## src/rtl/ro_meas_ctrl.sv

```systemverilog
// Ring oscillator sequencer and frequency meter: gates the ring, lets it settle,
// then counts synchronized rising edges of its output over a clk-cycle window.
//
// state     | meaning
// ----------+--------------------------------------------------------------
// S_IDLE    | ring gated off, waiting for start
// S_SETTLE  | ring enabled, edges ignored until the settle timer expires
// S_MEASURE | ring enabled, edge pulses counted until the window timer expires
// S_DONE    | one-cycle result strobe; rearm the window (cont) or go idle
module ro_meas_ctrl #(
   parameter int CNT_W      = 16,
   parameter int SETTLE_CYC = 8,
   parameter int WIN_BASE   = 256,
   parameter int SEL_W      = 3
) (
   input  logic             clk,
   input  logic             rst,
   input  logic             start,
   input  logic             abort,
   input  logic             cont,
   input  logic [SEL_W-1:0] win_sel,
   input  logic             ro_in,
   output logic             ro_en,
   output logic             busy,
   output logic             done,
   output logic             valid,
   output logic [CNT_W-1:0] count,
   output logic             overflow
);

   localparam int WIN_W = $clog2(WIN_BASE) + (1 << SEL_W);
   localparam int SET_W = $clog2(SETTLE_CYC + 1);
   localparam int TMR_W = (WIN_W > SET_W) ? WIN_W : SET_W;

   typedef enum logic [1:0] {
      S_IDLE,
      S_SETTLE,
      S_MEASURE,
      S_DONE
   } state_t;

   state_t           state;
   logic [2:0]       ro_sync;
   logic             edge_pulse;
   logic [SEL_W-1:0] sel_q;
   logic [TMR_W-1:0] tmr;
   logic             tmr_tc;
   logic [CNT_W-1:0] edge_cnt;
   logic             ovf_acc;
   logic [CNT_W-1:0] cnt_next;
   logic             ovf_next;

   // Terminal value of the window down-counter: window length minus one.
   function automatic logic [TMR_W-1:0] win_last(input logic [SEL_W-1:0] sel);
      return (TMR_W'(WIN_BASE) << sel) - TMR_W'(1);
   endfunction

   assign edge_pulse = ro_sync[1] & ~ro_sync[2];
   assign tmr_tc     = (tmr == '0);

   always_comb begin
      cnt_next = edge_cnt;
      ovf_next = ovf_acc;
      if (edge_pulse) begin
         if (&edge_cnt) ovf_next = 1'b1;
         else           cnt_next = edge_cnt + CNT_W'(1);
      end
   end

   always_ff @(posedge clk) begin
      if (rst) begin
         state    <= S_IDLE;
         ro_sync  <= '0;
         sel_q    <= '0;
         tmr      <= '0;
         edge_cnt <= '0;
         ovf_acc  <= 1'b0;
         ro_en    <= 1'b0;
         busy     <= 1'b0;
         done     <= 1'b0;
         valid    <= 1'b0;
         count    <= '0;
         overflow <= 1'b0;
      end else begin
         ro_sync <= {ro_sync[1:0], ro_in};
         done    <= 1'b0;
         case (state)
            S_IDLE: begin
               ro_en <= 1'b0;
               busy  <= 1'b0;
               if (start && !abort) begin
                  sel_q    <= win_sel;
                  edge_cnt <= '0;
                  ovf_acc  <= 1'b0;
                  tmr      <= TMR_W'(SETTLE_CYC);
                  busy     <= 1'b1;
                  state    <= S_SETTLE;
               end
            end
            S_SETTLE: begin
               if (abort) begin
                  ro_en <= 1'b0;
                  busy  <= 1'b0;
                  state <= S_IDLE;
               end else begin
                  ro_en <= 1'b1;
                  if (tmr_tc) begin
                     tmr   <= win_last(sel_q);
                     state <= S_MEASURE;
                  end else begin
                     tmr <= tmr - TMR_W'(1);
                  end
               end
            end
            S_MEASURE: begin
               if (abort) begin
                  ro_en <= 1'b0;
                  busy  <= 1'b0;
                  state <= S_IDLE;
               end else begin
                  edge_cnt <= cnt_next;
                  ovf_acc  <= ovf_next;
                  if (tmr_tc) begin
                     // Result includes the final window cycle's pulse.
                     count    <= cnt_next;
                     overflow <= ovf_next;
                     valid    <= 1'b1;
                     done     <= 1'b1;
                     ro_en    <= cont;
                     state    <= S_DONE;
                  end else begin
                     tmr <= tmr - TMR_W'(1);
                  end
               end
            end
            S_DONE: begin
               if (cont && !abort) begin
                  sel_q    <= win_sel;
                  tmr      <= win_last(win_sel);
                  edge_cnt <= '0;
                  ovf_acc  <= 1'b0;
                  ro_en    <= 1'b1;
                  state    <= S_MEASURE;
               end else begin
                  ro_en <= 1'b0;
                  busy  <= 1'b0;
                  state <= S_IDLE;
               end
            end
            default: begin
               ro_en <= 1'b0;
               busy  <= 1'b0;
               state <= S_IDLE;
            end
         endcase
      end
   end

endmodule
```

## config.mk

```make
export PLATFORM = ihp-sg13g2
export DESIGN_NAME = ro_meas_ctrl
export DESIGN_NICKNAME = d
export VERILOG_FILES = /design/src/rtl/ro_meas_ctrl.sv
export SDC_FILE = /design/constraint.sdc
export NUM_CORES = 1
export LEC_CHECK = 0
export ABC_AREA = 0
export BUFFER_PORTS_ARGS = -buffer_cell sg13g2_buf_2
export CELL_PAD_IN_SITES_DETAIL_PLACEMENT = 1
export CELL_PAD_IN_SITES_GLOBAL_PLACEMENT = 1
export CORE_UTILIZATION = 25
export DETAILED_ROUTE_END_ITERATION = 6
export GPL_ROUTABILITY_DRIVEN = 0
export PLACE_DENSITY = 0.58
export SETUP_SLACK_MARGIN = 0.3
export SLEW_MARGIN = 20
export SYNTH_ARGS = -nofsm -noshare
export SYNTH_HDL_FRONTEND = slang
export SYNTH_SLANG_ARGS = --single-unit
```

## constraint.sdc

```tcl
create_clock -name clk -period 1.3 [get_ports clk]
set_input_delay 0 -clock clk [delete_from_list [all_inputs] [get_ports clk]]
set_output_delay 0 -clock clk [all_outputs]
set_load 0.02 [all_outputs]
```

==> flow_metrics.tcl, run 1 <==
set metrics [dict create \
    status "finished with violations" \
    violations "fanout limit, setup timing" \
    synth_area_per_cell_sq_um 14.4 \
    maxCapViolations 0 \
    synth_top_cells_by_count "o21ai_1, dfrbpq_1, a21oi_1" \
    critPathArrivalTime_ps 1450 \
    coreArea_sq_mm 0.0283 \
    critPathSlowestCell "dfrbpq_2" \
    p_per_area_mw_per_mm2 577 \
    crit_family "compound AO/OA/AOI/OAI gates" \
    clock_skew_ps 5.61 \
    io_pins 30 \
    root_buffer "buf_8" \
    cp-start-kind "flop" \
    syn_area_sq_mm 0.00728 \
    yosysTopAreaCell "dfrbpq_1" \
    ys_seq_elements 62 \
    die_h_um 206 \
    drt-total-wl_mm 20.1 \
    synth_top_area_frac 0.417 \
    hpwl_mm 14.4 \
    rsz0062_at_grt "true" \
    setup_ws_ps -3.77 \
    seq_area_frac_synth 0.417 \
    grt_pass1_vias 4539 \
    grt_max_degree 17 \
    worst_slew_pin_slew_ps 268 \
    drtPass1Iterations 4 \
    irDropWorstVdd_mv 14.6 \
    placedInstanceArea_sq_mm 0.00846 \
    yosysWarnings 1 \
    cts_tree "built" \
    drt_iter0_drc 212 \
    final_nets 747 \
    cts_buffer_depth 2 \
    slew_viol_final 0 \
    clk_latency_ps 300 \
    critPathRequiredTime_ps 1450 \
    wl_per_cell_um 27.2 \
    finalCritPeriodShare 1.00 \
    htreeDepth 4 \
    worstSetupEndpointType "flop" \
    overflow 0 \
    antenna_found_initial 0 \
    die_x_um 206 \
    max_stage_delay_ps 210 \
    area_growth_pct 45.2 \
    max_freq_mhz 767 \
    numPortBuffers 29 \
    row_count 44 \
    crit_path_max_fanout 5 \
    die-area_sq_mm 0.0423 \
    crit_type "reg -> reg" \
    vias 4349 \
    grt_first_pass_wirelength_mm 30.7 \
    worst_hold_path_type "in -> reg" \
    setup_viol 1 \
    route.detailed.drc 0 \
    path_clk_slew_ps 30 \
    cts_buffers 17 \
    drv_fanout 1 \
    ys.flop_type "dfrbpq_1" \
    start_util 0.257 \
    synth.distinct_cells 37 \
    setup_tns_ps -3.77 \
    cp_cell_sequence "nor4_2 > nand3b_1 > buf_1 > buf_2 > o21ai_1 > buf_2 > o21ai_1 > a221oi_1" \
    cts.sinks 62 \
    ys_top_cells_by_area "dfrbpq_1, o21ai_1, a21oi_1, nand2_1, nor2_1" \
    hold_violations 0 \
    synth_cells 504 \
    drive_above_1_share 0.295 \
    avgViaCountPerCell 5.89 \
    antenna_cells 0 \
    postLayoutCellArea_sq_mm 0.0106 \
    grtUsageTotal 0.0637 \
    taps 0 \
    max_slew_margin 0.893 \
    synth.most_common_cell "o21ai_1" \
    path_buf_inv 3 \
    min_period_ps 1300 \
    power.leakage_uw 1.11 \
    ant_nets 0 \
]
-- per-layer routing --
layer   vias up  global-route usage  wire length (um)  part of all wire
Metal5        -                   0                 0                 0
Metal4        0            0.000946               567             0.028
Metal3       92              0.0960              8050              0.40
Metal2     2021               0.165             11400              0.57
Metal1     2236                   -                 -                 -
-- cell families after synthesis --
group                  after synthesis  share of synthesized area
multiplexers                         3                    0.00748
AO/OA/AOI/OAI                      160                      0.215
XOR/XNOR                             9                     0.0180
other                                1                   0.000998
flip-flops                          62                      0.417
buffers and inverters               72                     0.0850
AND/OR/NAND/NOR                    197                      0.256
-- layout by cell type (no fill, tap or decap), types with 10 or more instances in the layout --
cell	Yosys	final
a21o_1	11	11
buf_16	0	17
nand3_1	17	17
dfrbpq_2	0	18
nor2_1	32	23
o21ai_1	71	71
dfrbpq_1	62	44
a21oi_1	59	39
inv_1	25	26
buf_2	9	70
buf_1	27	91
buf_8	5	28
nor2b_1	14	12
nor3_2	3	16
a21oi_2	2	22
tiehi	1	62
nand2_1	42	34
nor2_2	1	10
nor4_2	4	13
-- stage by stage --
step	hold WS, ps	setup slack (ps)	std cells	utilization	power (uW)
after global placement	162	10.8	644	0.299	3230
final	34.9	-3.77	738	0.374	6090
after CTS	16.1	52.4	714	0.354	6010
after global routing	46.3	-77.5	738	0.374	6320
after detailed placement	157	-1.70	644	0.299	3240
after floorplan	90.1	41.0	565	-	3050
-- path summary, 6_finish.rpt --
path	cells past startpoint	slack (ps)	start	endpoint
worst min register to register	1	260	ro_sync[0]	ro_sync[1]
worst min-delay path	4	30	cont	ro_en
worst max-delay path	8	-4	tmr[1]	tmr[6]
worst max register to register	8	-4	tmr[1]	tmr[6]
-- cell type report --
type,count,area [sq um]
Sequential cell,62,3070
Clock inverter,2,10.9
Fill cell,2032,17700
Inverter,25,138
Tie cell,62,450
Multi-Input combinational cell,369,3980
Timing Repair Buffer,201,2160
Clock buffer,17,749
-- worst min-delay path: stages --
cell and delay (ps):
buf_2 70, nor2_1 60, mux2_1 110, nor4_2 40
-- state kept, by name (all words and copies together), names as in the netlist --
name / cells
sel_q: 3
ovf_acc: 1
count: 16
busy: 1
done: 1
valid: 1
ro_en: 1
ro_sync: 3
state: 2
overflow: 1
edge_cnt: 16
tmr: 16
-- where the power goes --
group | switching (uW) | internal (uW)
sequential | 27.6 | 2640
clock | 746 | 1840
combinational | 433 | 405
total | 1210 | 4890
-- what timing repair did --
action | 4_1_cts | 5_1_grt
setup buffers | 46 | 24
pin swaps | 56 | 55
endpoints found under the hold margin | 7 | 0
setup endpoints to repair | 58 | 58
resized for setup | 80 | 65
hold buffers | 5 | 0
Note: power is estimated with default switching activity, not from simulation.
==> run 2: changes to the inputs <==
--- a/config.mk
+++ b/config.mk
@@ -9,6 +9,7 @@
 export BUFFER_PORTS_ARGS = -buffer_cell sg13g2_buf_2
 export CELL_PAD_IN_SITES_DETAIL_PLACEMENT = 1
 export CELL_PAD_IN_SITES_GLOBAL_PLACEMENT = 1
+export CORE_ASPECT_RATIO = 0.75
 export CORE_UTILIZATION = 25
 export DETAILED_ROUTE_END_ITERATION = 6
 export GPL_ROUTABILITY_DRIVEN = 0
==> constraint.sdc (replaced) <==
create_clock -name clk -period 1.3 [get_ports clk]
set_input_delay 0 -clock clk [delete_from_list [all_inputs] [get_ports clk]]
set_output_delay 0 -clock clk [all_outputs]
set_load 0.01 [all_outputs]
==> flow_metrics.tcl, run 2 (same netlist as run 1, synthesis figures left out) <==
set metrics [dict create \
    final_nets 738 \
    slew_viol_final 0 \
    min_period_ps 1380 \
    max_freq_mhz 727 \
    crit_path_max_fanout 8 \
    cp-start-kind "flop" \
    max_slew_margin 0.883 \
    power.leakage_uw 1.11 \
    critPathArrivalTime_ps 1560 \
    rsz0062_at_grt "true" \
    numPortBuffers 29 \
    stdcell_count 729 \
    cts_buffer_depth 2 \
    critPathRequiredTime_ps 1490 \
    worst_slew_pin_slew_ps 295 \
    setup_tns_ps -666 \
    antenna_cells 0 \
    die_x_um 232 \
    violations "fanout limit, setup timing" \
    irDropWorstVdd_mv 12.1 \
    grt_first_pass_wirelength_mm 30.8 \
    route.detailed.drc 0 \
    dp_slack_ps -83.7 \
    taps 0 \
    grtUsageTotal 0.0635 \
    layout_common_cells "buf_1, o21ai_1, tiehi, buf_2, dfrbpq_1" \
    ant_nets 0 \
    reg_top3 "count x16, edge_cnt x16, tmr x16" \
    totalPowerFinal_uw 6010 \
    hold_violations 0 \
    maxCapViolations 0 \
    area_growth_pct 42.6 \
    coreArea_sq_mm 0.0282 \
    wl_per_cell_um 27.4 \
    overflow 0 \
    cts_tree "built" \
    worstSetupStartpoint "tmr[3]" \
    htreeDepth 4 \
    drtPass1Iterations 4 \
    layout_commonest_cell "buf_1" \
    setup_viol 18 \
    crit_type "reg -> reg" \
    status "finished with violations" \
    worst_hold_path_type "in -> reg" \
    clock_skew_ps 32.4 \
    die_h_um 183 \
    setup_ws_ps -76.4 \
    antenna_found_initial 0 \
    start_util 0.258 \
    grt_pass1_vias 4527 \
    hold_ws_ps 85.2 \
    cts.sinks 62 \
    cts_buffers 17 \
    clk_latency_ps 310 \
    hpwl_mm 14.9 \
    die-area_sq_mm 0.0424 \
    avgViaCountPerCell 5.89 \
    row_count 38 \
    io_pins 30 \
    vias 4295 \
    holdCritStartpoint "cont" \
    grt_max_degree 17 \
    root_buffer "buf_8" \
    worstReg2RegStart "tmr[3]" \
    drv_fanout 1 \
    finalCritPeriodShare 1.06 \
    drive_above_1_share 0.255 \
    drt-total-wl_mm 19.9 \
    p_per_area_mw_per_mm2 579 \
    drt_iter0_drc 162 \
    path_clk_slew_ps 30 \
    dp_cells 654 \
    worstSetupEndpointType "flop" \
]
==> run 2: power breakdown <==
part	internal, uW	switching, uW
Combinational	349	424
Sequential	2640	25.9
Clock	1850	728
Total	4830	1180
==> run 2: layout make-up <==
cell class | count | area (sq um)
flip-flops and latches | 62 | 3060
clock inverters | 2 | 10.9
repair buffers | 192 | 2010
multi-input cells | 369 | 3950
inverters | 25 | 136
fillers | 2057 | 17800
tie cells | 62 | 450
clock buffers | 17 | 749
==> run 2: path summary, 6_finish.rpt <==
check               endpoint  slack, ps  cells after the start
setup / recovery      tmr[8]        -80                      8
hold / removal         ro_en         90                      4
setup reg to reg      tmr[8]        -80                      8
hold reg to reg   ro_sync[1]        260                      1
==> run 2: metrics by stage <==
step	cell area, sq um	utilization
floorplan	7850	-
global placement	8450	0.300
detailed placement	8450	0.300
CTS	9920	0.352
global route	10400	0.368
finish	10400	0.368
==> run 2: timing repair <==
action,in CTS,in global routing
setup buffers,30,20
gates resized for setup,69,44
pin swaps,46,41
hold buffers,6,0
endpoints found under the hold margin,8,0
setup endpoints to repair,58,58
==> run 2: per-layer routing <==
layer   wire length (um)  track usage
Metal2             10200        0.146
Metal3              9600        0.112
Metal4               153            0
Metal5                 0            0
==> run 2: worst max-delay path: stages (launching register included) <==
cell	delay, ps
dfrbpq_2	200
or3_1	180
nor4_2	210
buf_4	190
buf_1	90
a21o_2	130
buf_1	90
a21o_1	110
a21oi_2	60
